`src/rtl/mem_port_arbiter.sv`:
```
// mem_port_arbiter
//   Shares one block-wide memory port between two cache requesters
//   (port 0 = I-cache, port 1 = D-cache). It uses round-robin arbitration and
//   allows one memory transaction in flight at a time. It pulses a one-cycle
//   ready to the served port and runs a watchdog on the memory response.
//
// Ports
//   clk, rst              clock (rising edge); asynchronous active-low reset
//   req0/1, wr0/1         request (held until rdy) and write select per port
//   addr0/1, wdata0/1     block address / write block per port
//   rdy0/1                one-cycle completion pulse to the granted port
//   rdata                 last read block, held until the next read completes
//   Req_Low, Wr_Low       memory request / write enable (high only in ISSUE)
//   A_Low, DO_Low         memory address / write data (latched copy)
//   DI_Low, Rdy_Low       memory read data / one-cycle completion
//   busy                  high while a transaction is being handled
//   err                   sticky watchdog-abort flag, cleared only by reset
//   state_dbg             current FSM state (IDLE=0, ISSUE=1, RESP=2)
//
// Handshake: a requester raises reqN and holds reqN, wrN, addrN and wdataN
// stable until it sees rdyN high for one cycle. rdyN is a pure pulse with no
// back-pressure. On the memory side, Req_Low stays high until Rdy_Low
// arrives or the watchdog expires. Rdy_Low is honoured only while Req_Low is high.

module mem_port_arbiter #(
  parameter int BLOCK_W = 128,
  parameter int ADDR_W  = 10,
  parameter int TIMEOUT = 255
) (
  input  logic               clk,
  input  logic               rst,
  input  logic               req0,
  input  logic               req1,
  input  logic               wr0,
  input  logic               wr1,
  input  logic [ADDR_W-1:0]  addr0,
  input  logic [ADDR_W-1:0]  addr1,
  input  logic [BLOCK_W-1:0] wdata0,
  input  logic [BLOCK_W-1:0] wdata1,
  output logic               rdy0,
  output logic               rdy1,
  output logic [BLOCK_W-1:0] rdata,
  output logic               Req_Low,
  output logic               Wr_Low,
  output logic [ADDR_W-1:0]  A_Low,
  output logic [BLOCK_W-1:0] DO_Low,
  input  logic [BLOCK_W-1:0] DI_Low,
  input  logic               Rdy_Low,
  output logic               busy,
  output logic               err,
  output logic [1:0]         state_dbg
);

  typedef enum logic [1:0] {
    IDLE  = 2'd0,
    ISSUE = 2'd1,
    RESP  = 2'd2
  } state_t;

  // This is the wd_cnt value at the start of the last ISSUE cycle that is
  // allowed. ISSUE therefore lasts at most TIMEOUT cycles.
  localparam logic [7:0] WD_LAST = 8'(TIMEOUT - 1);

  state_t             state;
  logic               gnt;
  logic               wr_q;
  logic               rr_ptr;
  logic [1:0]         holdoff;
  logic [7:0]         wd_cnt;
  logic [ADDR_W-1:0]  addr_q;
  logic [BLOCK_W-1:0] wdata_q;

  logic [1:0] elig;
  logic       pick;

  // The port that was just served sits out one IDLE cycle. This lets the
  // other port win even when rr_ptr would otherwise be ignored.
  always_comb begin
    elig = {req1, req0} & ~holdoff;
    pick = 1'b0;
    if (elig == 2'b11) pick = rr_ptr;
    else               pick = ~elig[0];
  end

  always_ff @(posedge clk or negedge rst) begin
    if (!rst) begin
      state   <= IDLE;
      gnt     <= 1'b0;
      wr_q    <= 1'b0;
      rr_ptr  <= 1'b0;
      holdoff <= 2'b00;
      wd_cnt  <= 8'd0;
      addr_q  <= '0;
      wdata_q <= '0;
      rdata   <= '0;
      err     <= 1'b0;
    end else begin
      case (state)
        IDLE: begin
          holdoff <= 2'b00;
          if (elig != 2'b00) begin
            gnt     <= pick;
            wr_q    <= pick ? wr1 : wr0;
            addr_q  <= pick ? addr1 : addr0;
            wdata_q <= pick ? wdata1 : wdata0;
            wd_cnt  <= 8'd0;
            state   <= ISSUE;
          end
        end
        ISSUE: begin
          if (Rdy_Low) begin
            if (!wr_q) rdata <= DI_Low;
            state <= RESP;
          end else if (wd_cnt == WD_LAST) begin
            err   <= 1'b1;
            state <= RESP;
          end else begin
            wd_cnt <= wd_cnt + 8'd1;
          end
        end
        RESP: begin
          rr_ptr  <= ~gnt;
          holdoff <= gnt ? 2'b10 : 2'b01;
          state   <= IDLE;
        end
        default: state <= IDLE;
      endcase
    end
  end

  // The outputs below decode registered state only, so they are glitch-free.
  // Because state is cleared asynchronously, they also drop as soon as
  // reset is asserted.
  assign Req_Low   = (state == ISSUE);
  assign Wr_Low    = (state == ISSUE) & wr_q;
  assign A_Low     = addr_q;
  assign DO_Low    = wdata_q;
  assign rdy0      = (state == RESP) & ~gnt;
  assign rdy1      = (state == RESP) & gnt;
  assign busy      = (state != IDLE);
  assign state_dbg = state;

endmodule

```
`config.mk`:
```
export PLATFORM = ihp-sg13g2
export DESIGN_NAME = mem_port_arbiter
export DESIGN_NICKNAME = d
export VERILOG_FILES = /design/src/rtl/mem_port_arbiter.sv
export SDC_FILE = /design/constraint.sdc
export NUM_CORES = 1
export LEC_CHECK = 0
export ABC_CLOCK_PERIOD_IN_PS = 1700
export BUFFER_PORTS_ARGS = -buffer_cell sg13g2_buf_4
export CAP_MARGIN = 20
export CORE_MARGIN = 24
export CORE_UTILIZATION = 53
export CTS_BUF_LIST = sg13g2_buf_8
export DETAILED_ROUTE_END_ITERATION = 6
export GPL_TIMING_DRIVEN = 0
export PLACE_DENSITY = 0.9
export SETUP_SLACK_MARGIN = 0.3
export SYNTH_ARGS = -nofsm -noshare
export SYNTH_HDL_FRONTEND = slang
export SYNTH_SLANG_ARGS = --single-unit
```
`constraint.sdc`:
```
create_clock -name clk -period 1.7 [get_ports clk]
set_input_delay 0.17 -clock clk [delete_from_list [all_inputs] [get_ports clk]]
set_output_delay 0.17 -clock clk [all_outputs]
set_load 0.02 [all_outputs]
```
## After elaboration in Yosys (flattened, before gate mapping)

Cells that the tools add are included.

| storage, ports and cells | value |
|---|---|
| memories | 0 |
| latch bits | 0 |
| memory bits (writable) | 0 |
| memory bits (read-only) | 0 |
| register bits | 282 |
| word-level logic and storage cells | 52 |

| cells by class | value |
|---|---|
| reduce and logical (&&, ||, !) cells | 10 |
| shift-type cells | 0 |
| eq/ne operators | 8 |
| $add $sub $neg | 1 |
| multipliers | 0 |
| bitwise logic cells | 9 |
| muxes and demuxes | 14 |
| order comparisons | 0 |
| div/mod/pow operators | 0 |

Operators by type and width:

| kind | count |
|---|---|
| $mux 128 | 1 |
| $mux 8 | 3 |
| $pmux 8 s2 | 1 |
| $mux 10 | 1 |
| $add 8x1->8 const B | 1 |
| $eq 8x8->1 const B | 1 |
| $mux 2 | 4 |
| $pmux 2 s2 | 2 |
| $reduce_bool 2->1 | 4 |
| $ne 2x2->1 const B | 3 |
| $reduce_and 3->1 | 2 |
| $eq 2x2->1 const B | 2 |
| $not 1->1 | 4 |
| $reduce_and 2->1 | 2 |
| $reduce_and 4->1 | 1 |
| $and 1x1->1 | 3 |
| $ne 3x1->1 const B | 1 |
| $and 2x2->2 | 1 |
| $eq 2x1->1 const B | 1 |
| $logic_not 2->1 | 1 |
| $mux 1 | 2 |
| $not 2->2 | 1 |

## Depth between registers and ports, before layout

Gate-level depths: netlist of the first run.

| logic depth | value |
|---|---|
| word-level depth | 5 |
| gate-level depth with buffers | 8 |
| mapped depth without buffers | 5 |

## Worst setup path before layout of the first run

No wires, ideal clock.

| timing path | value |
|---|---|
| kind | register to register |
| from | reg state[1] (netlist: state_dbg[1]) |
| to | reg rdata[0] |
| cell stages (with the launch flop) | 7 |
| arrival time | 992 ps |
| path buffers | 3 |
| setup slack | 586 ps |
| required time | 1578 ps |
| cell sequence | dfrbpq_1 -> nand2b_2 -> buf_8 -> nor3_2 -> buf_16 -> buf_16 -> mux2_1 |

| on the way | value |
|---|---|
| cells in the longest elaborated chain, start to end | 2 |

Ends and longest elaborated chain:

| what | line | RTL |
|---|---|---|
| start, declared | 64 | `state_t state;` |
| start signal, assigned | 87 | `state <= IDLE;` |
| start signal, assigned | 107 | `state <= ISSUE;` |
| start signal, assigned | 113 | `state <= RESP;` |
| $eq 2x1->1 | 98 | `case (state)` |
| $reduce_and 3->1 (no line) | -- |  |
| end signal, assigned | 112 | `if (!wr_q) rdata <= DI_Low;` |
| end, declared | 42 | `output logic [BLOCK_W-1:0] rdata,` |

Every way passes these cells.
A chain may end at the register's enable or synchronous reset.

## Worst setup path in the final report of the first run

| timing path | value |
|---|---|
| from | reg holdoff[1] |
| to | reg wdata_q[21] (netlist: DO_Low[21]) |

| on the way | value |
|---|---|
| cells in the longest elaborated chain, start to end | 5 |
| elaborated cells between the ends (all ways) | 7 |
| classes of those cells | eq/ne (1); mux (2); bitwise (2); reduce/logical (2) |

Ends and longest elaborated chain:

| what | line | RTL |
|---|---|---|
| start, declared | 68 | `logic [1:0] holdoff;` |
| start signal, assigned | 123 | `holdoff <= gnt ? 2'b10 : 2'b01;` |
| $not 2->2 * | 79 | `elig = {req1, req0} & ~holdoff;` |
| $and 2x2->2 * | 79 |  |
| $eq 2x2->1 | 81 | `if (elig == 2'b11) pick = rr_ptr;` |
| $mux 1 | 81 |  |
| $mux 128 | 105 | `wdata_q <= pick ? wdata1 : wdata0;` |
| end signal, assigned | 105 |  |
| end, declared | 71 | `logic [BLOCK_W-1:0] wdata_q;` |

Every way passes the cells marked *; elsewhere a longest branch is shown, timed or not.

==> results of run 1 <==
power breakdown:
group	switching (mW)	internal (mW)
Sequential	1.33	13.4
Combinational	7.06	6.93
Clock	1.77	2.14
synthesized netlist by cell type, types with 5 or more instances:
| cell | n |
|---|---|
| dfrbpq_1 | 282 |
| nand2_1 | 147 |
| inv_1 | 145 |
| a22oi_1 | 139 |
| a21oi_2 | 137 |
| mux2_1 | 121 |
| buf_8 | 32 |
| buf_4 | 25 |
| buf_16 | 13 |
| nor2_1 | 13 |
| buf_2 | 10 |
| mux2_2 | 8 |
| a21o_1 | 5 |
| a21oi_1 | 5 |
| xnor2_1 | 5 |
tightest hold or removal path: stages:
cell	delay, ns
buf_4	0.06
nand2_1	0.03
a22oi_1	0.05
sequential cells by signal, summed over array words and instances, names as in the netlist:
signal	cells
state_dbg	2
rdata	128
wr_q	1
err	1
holdoff	2
wd_cnt	8
A_Low	10
gnt	1
DO_Low	128
rr_ptr	1
cells by family (layout without fill, tap and decap cells):
kind of cell    after synthesis  in the layout
simple gates                180            180
xor+xnor                      5              5
compound gates              289            289
buf+inv                     227           1096
mux                         129            129
flops                       282            282
per-stage QoR:
step            util  area, sq um
6_report       0.826        36400
5_1_grt        0.826        36400
4_1_cts        0.822        36300
3_5_place_dp   0.787        34700
3_3_place_gp   0.766        33800
2_1_floorplan      -        23900
per-layer routing:
metal,vias to the layer above,part of all wire
Metal1,5749,-
Metal2,6382,0.50
Metal3,659,0.43
Metal4,18,0.060
Metal5,-,0.0013
how the worst max path moves through the flow:
stage,start,end,slack [ns]
global route,holdoff[0],DO_Low[21],0.23
finish,holdoff[1],DO_Low[21],0.31
floorplan,state_dbg[1],rdata[0],0.59
CTS,state_dbg[1],rdata[37],0.30
detailed placement,state_dbg[0],rdata[102],-0.61
global placement,rst,rdata[51],-0.54
layout make-up:
type,instances,area (sq um),area share
clock buffer,49,1160,0.0317
sequential,282,13800,0.379
buffer,81,1810,0.0496
clock inverter,1,18.1,0.000498
multi-input combinational,603,7460,0.205
inverter,146,797,0.0219
timing repair buffer,819,11400,0.312
timing repair:
action,4_1_cts,5_1_grt
setup buffers,6,3
hold buffers,0,0
resized for setup,88,28
pin swaps,1,3
endpoints found under the setup margin,259,179
==> results.txt, run 1 <==
Post-Synthesis Cells: 1,112
Synth area leader: dfrbpq_1
Flops & latches, synth: 282
Post-Syn Nets: 1,523
Final setup vio count: 0
Metal4 GRT Util: 0.0127
Critical Path RT: 1.82 ns
CP arrival: 1.51 ns
Metal2 WL: 45,200 um
Most frequent cells in the layout: 730 x buf_4, 280 x dfrbpq_1, 147 x nand2_1
Synthesized area per cell: 21.5 sq um
Post-DR vias/cell: 6.47
Actual slew at the worst max-slew pin: 0.320 ns
Metal3 WL: 39,100 um
Post-route setup TNS: 0 ns
DRT Wirelength: 89,800 um
Worst-path maximum fanout: 8
Worst vdd ir: 28.4 mV
Mux share of post-synthesis cell area: 0.0987
CP endpoint kind: flip-flop
Largest family of logic cells by synthesized area: compound AO/OA/AOI/OAI gates
Leak: 931 nW
Worst Skew: 0.0102 ns
DR iter-0 viols: 971
Area share of the largest cell type after synthesis: 0.579
Max-fanout violation count: 0
Rel. slew slack: 0.872
Worst R2R Setup Slack: 0.31 ns
Antenna diodes: 0
Fin crit share: 0.815
Synthesized area: 23,900 sq um
Synthesis-to-layout area growth: 52.5%
Top cells by area, synth: dfrbpq_1 58%, mux2_1 9.2%, a21oi_2 8.3%
Worst Hold Margin: 0.0498 ns
Port Buffers: 683
CTS max path bufs: 3
CP bufs+invs: 3
Worst hold path depth: 3
ANT nets after route: 0
1st-pass router iterations: 5
Main synth FF type: dfrbpq_1
IO Pins: 685
Fillcell total: 1,387
Slew Limit Fails: 0
Final Critical Period: 1.39 ns
Root Buffer: buf_8
DR WL/cell: 45.3 um
PD cells: 895 nW/um^2
Vias: 12,800
Hold EP: DO_Low[54]
H-tree levels: 3
DRC viols: 0
Critical Path Start Type: flip-flop
Tap Cells: 0
Grt total ovfl: 0
Gr busiest metal: Metal2
Initial antenna violation count: 0
R2r startpoint: holdoff[1]
Clock Sinks: 282
GP Congestion: 0.657
Most common cell after layout, fill and taps aside: buf_4
Clk Latency, worst-skew pair: 0.29 ns
Peak per-stage delay on the critical path: 0.23 ns
Pre-CTS setup slack: -0.614 ns
First-pass GRT wire length: 123,000 um
Worst R2R Path Depth: 7
Fin cells: 1,981
Placed cells: 1,922
Number of max-cap violations: 0
HP Start: wdata1[54]
Classification of the worst setup path: reg2reg
FF-to-FF End: DO_Low[21]
Initial Util: 0.541
TritonCTS clock tree: done
Post-DP HPWL: 72,300 um
Simple-gate portion of the synthesized area: 0.0583
Critical Path Stages: 7
Global-route usage over all layers: 0.166
HP Class: in2reg
Number of global-route vias before repair: 13,100
Top cell family by delay on the critical path: buffers and inverters
Routed wire length on Metal4: 5420 um
Core area: 44,100 sq um
Status: finished, final reports clean
Metal3 GRT Util: 0.258
Clock slew at reported path FFs: 0.04 ns
Die width: 260 um
Die area: 67,700 sq um
Routing usage on Metal2: 0.411
Critical path cell sequence: nand3b_1 > nand2_1 > buf_2 > buf_1 > buf_1 > nand2_1 > a22oi_1
Total Power: 32.6 mW
Sequential share of the synthesized area: 0.579
Maximum number of pins on one net before global-route repair: 9
Height of the die: 260 um
Yosys warnings: 1
RSZ-0062 raised after global routing: yes
Row count: 55
Synth unique cells: 30
Final worst slack: 0.314 ns
Max Clk Rate: 721 MHz
Compound-cell area share of the yosys netlist: 0.152
Num CTS Buffers: 45
Share of layout cells above drive strength 1: 0.520
Final hold viol count: 0
XOR/XNOR Fraction of Synth Area: 0.00304
Max stage delay cell, worst path: buf_1
Layout Nets: 2,389
(Power assumes the default switching activity.)
==> run 2, diff against run 1 <==
--- a/config.mk
+++ b/config.mk
@@ -5,15 +5,15 @@
 export SDC_FILE = /design/constraint.sdc
 export NUM_CORES = 1
 export LEC_CHECK = 0
-export ABC_CLOCK_PERIOD_IN_PS = 1700
+export ABC_CLOCK_PERIOD_IN_PS = 1430
 export BUFFER_PORTS_ARGS = -buffer_cell sg13g2_buf_4
 export CAP_MARGIN = 20
 export CORE_MARGIN = 24
-export CORE_UTILIZATION = 53
+export CORE_UTILIZATION = 49
 export CTS_BUF_LIST = sg13g2_buf_8
 export DETAILED_ROUTE_END_ITERATION = 6
 export GPL_TIMING_DRIVEN = 0
-export PLACE_DENSITY = 0.9
+export PLACE_DENSITY = 0.84
 export SETUP_SLACK_MARGIN = 0.3
 export SYNTH_ARGS = -nofsm -noshare
 export SYNTH_HDL_FRONTEND = slang
==> constraint.sdc (replaced) <==
create_clock -name clk -period 1.43 [get_ports clk]
set_input_delay 0.143 -clock clk [delete_from_list [all_inputs] [get_ports clk]]
set_output_delay 0.143 -clock clk [all_outputs]
set_load 0.02 [all_outputs]
==> run 2 against run 1 <==
Total power is 34% higher. Clock power grew 22%. Clock-buffer cell count stayed put. Wire length grew 11%. Setup slack got worse by 0.23 ns. Sequential share of layout area decreased by 3.7 points. Largest cell class is now non-clock buffers. Highest routed layer unchanged.
==> results.txt, run 2 (same netlist as run 1, synthesis figures left out) <==
Status: finished, final reports clean (unchanged)
Switch Pwr: 13.4 mW (was 10.1 mW)
Initial Util: 0.503 (was 0.541)
Leak: 1020 nW (was 931 nW)
Metal3 WL: 40,600 um (was 39,100 um)
DR iter-0 viols: 1,172 (was 971)
H-tree levels: 3 (unchanged)
Number of global-route vias before repair: 13,400 (was 13,100)
Final Critical Period: 1.34 ns (was 1.39 ns)
Share of power burned in registers: 0.403 (was 0.451)
First-pass GRT wire length: 128,000 um (was 123,000 um)
Worst R2R Path Depth: 9 (was 7)
HP Class: in2reg (unchanged)
Global-route usage over all layers: 0.163 (was 0.166)
Share of layout cells above drive strength 1: 0.542 (was 0.520)
CP endpoint kind: flip-flop (unchanged)
Tap Cells: 0 (unchanged)
Clk Latency, worst-skew pair: 0.30 ns (was 0.29 ns)
Slew Limit Fails: 0 (unchanged)
FF-to-FF End: DO_Low[101] (was DO_Low[21])
Maximum number of pins on one net before global-route repair: 9 (unchanged)
Crit-path most repeated cell: buf_8
Critical path cell sequence: nand3b_1 > nand2_2 > buf_8 > buf_8 > buf_8 > buf_8 > buf_8 > nand2_1 > a22oi_1 (was nand3b_1 > nand2_1 > buf_2 > buf_1 > buf_1 > nand2_1 > a22oi_1)
Clock slew at reported path FFs: 0.04 ns (about the same)
Critical Path Start Type: flip-flop (unchanged)
Metal2 WL: 49,700 um (was 45,200 um)
Grt total ovfl: 0 (unchanged)
Worst hold path depth: 3 (unchanged)
Antenna diodes: 0 (unchanged)
GP Congestion: 0.638 (was 0.657)
Most frequent cells in the layout: 695 x buf_4, 278 x dfrbpq_1, 144 x inv_1 (was 730 x buf_4, 280 x dfrbpq_1, 147 x nand2_1)
Clock Sinks: 282 (unchanged)
Root Buffer: buf_8 (unchanged)
DRT Wirelength: 99,300 um (was 89,800 um)
Num CTS Buffers: 45 (unchanged)
Die width: 269 um (was 260 um)
Total Power: 43.7 mW (was 32.6 mW)
Final hold viol count: 0 (unchanged)
Row count: 57 (was 55)
Post-DP HPWL: 71,200 um (was 72,300 um)
DRC viols: 0 (unchanged)
Setup crit end: DO_Low[101] (was DO_Low[21])
Post-route setup TNS: 0 ns (unchanged)
Worst vdd ir: 24.0 mV (was 28.4 mV)
Max-fanout violation count: 0 (unchanged)
Die area: 72,200 sq um (was 67,700 sq um)
Worst R2R Setup Slack: 0.09 ns (was 0.31 ns)
Placed cells: 1,920 (was 1,922)
DR WL/cell: 48.6 um (was 45.3 um)
Final instance area: 40,300 sq um (was 36,400 sq um)
Max Clk Rate: 744 MHz (was 721 MHz)
Classification of the worst setup path: reg2reg (unchanged)
CTS max path bufs: 3 (unchanged)
Post-DR vias/cell: 6.66 (was 6.47)
Height of the die: 269 um (was 260 um)
Power share of the combinational group: 0.488 (was 0.429)
Fin crit share: 0.940 (was 0.815)
Max stage delay cell, worst path: dfrbpq_2 (was buf_1)
Rel. slew slack: 0.851 (was 0.872)
Synthesis-to-layout area growth: 68.8% (was 52.5%)
R2r startpoint: holdoff[1] (unchanged)
IO Pins: 685 (unchanged)
Sw frac: 0.308 (was 0.311)
Most common cell after layout, fill and taps aside: buf_4 (unchanged)
Initial antenna violation count: 0 (unchanged)
TritonCTS clock tree: done (unchanged)
Worst-path maximum fanout: 8 (unchanged)
Peak per-stage delay on the critical path: 0.20 ns (was 0.23 ns)
Routed wire length on Metal4: 8680 um (was 5420 um)
Core area: 47,500 sq um (was 44,100 sq um)
Critical Path RT: 1.55 ns (was 1.82 ns)
Fin cells: 2,041 (was 1,981)
Pint: 30.2 mW (was 22.4 mW)
Layout Nets: 2,449 (was 2,389)
Number of max-cap violations: 0 (unchanged)
RSZ-0062 raised after global routing: yes (unchanged)
CP arrival: 1.47 ns (was 1.51 ns)
Vias: 13,600 (was 12,800)
ANT nets after route: 0 (unchanged)
Worst setup path startpoint: holdoff[1] (unchanged)
1st-pass router iterations: 5 (unchanged)
Worst Skew: 0.0148 ns (was 0.0102 ns)
Clock Power Share: 0.109 (was 0.120)
Actual slew at the worst max-slew pin: 0.375 ns (was 0.320 ns)
Port Buffers: 683 (unchanged)
PD cells: 1080 nW/um^2 (was 895 nW/um^2)
Placement-stage cell area: 34,700 sq um (about the same)
Final setup vio count: 0 (unchanged)
## run 2: cell count changes in the layout (fill, tap and decap cells not counted), sizes merged
cell / change
dlygate4sd3: +6
buf: +54
## run 2: timing repair
action | in CTS | in global routing
endpoints found under the setup margin | 288 | 334
resized for setup | 324 | 76
hold buffers | 0 | 6
setup buffers | 40 | 25
hold endpoints to repair | 0 | 6
gates cloned | 0 | 0
pin swaps | 49 | 63
## run 2: worst min path at each step
stage | startpoint | to | slack (ns)
global route | addr1[8] | A_Low[8] | -0.01
detailed placement | rr_ptr | rr_ptr | 0.29
floorplan | rst | A_Low[0] | 0.24
CTS | wdata1[120] | DO_Low[120] | 0.003
finish | wdata1[13] | DO_Low[13] | 0.02
global placement | err | err | 0.28
## run 2: cell type report
| cell class | count | area [sq um] |
|---|---|---|
| plain buffers | 81 | 2640 |
| flip-flops and latches | 282 | 13800 |
| clock inverters | 1 | 18.1 |
| fillers | 1326 | 7170 |
| clock buffers | 49 | 1160 |
| multi-input cells | 603 | 7520 |
| inverters | 146 | 809 |
| repair buffers | 879 | 14300 |
## run 2: metrics by stage
stage / hold WS (ns) / util / setup WS, ns
global placement: 0.279 / 0.712 / -0.808
global route: -0.0121 / 0.849 / 0.0308
detailed placement: 0.288 / 0.731 / -0.823
floorplan: 0.240 / - / 0.316
CTS: 0.00313 / 0.828 / 0.156
finish: 0.0224 / 0.849 / 0.0853
## run 2: critical path: cells and delay by family (launching register included)
family / cells / cell delay (ns)
compound gates: 1 / 0.19
buf+inv: 5 / 0.44
flops: 1 / 0.20
simple gates: 3 / 0.35
## run 2: power groups by stage
stage	Clock [mW]	Combinational [mW]	Sequential [mW]
after floorplan	0	5.89	19.1
after global routing	5.00	22.1	17.8
final	4.76	21.3	17.6
after detailed placement	0	15.9	17.4
after CTS	4.59	19.6	17.4
after global placement	0	14.9	17.3
## run 2: routing by layer
| layer | track usage | share of wire |
|---|---|---|
| Metal5 | 0.000523 | 0.0028 |
| Metal4 | 0.0147 | 0.087 |
| Metal2 | 0.413 | 0.50 |
| Metal3 | 0.243 | 0.41 |
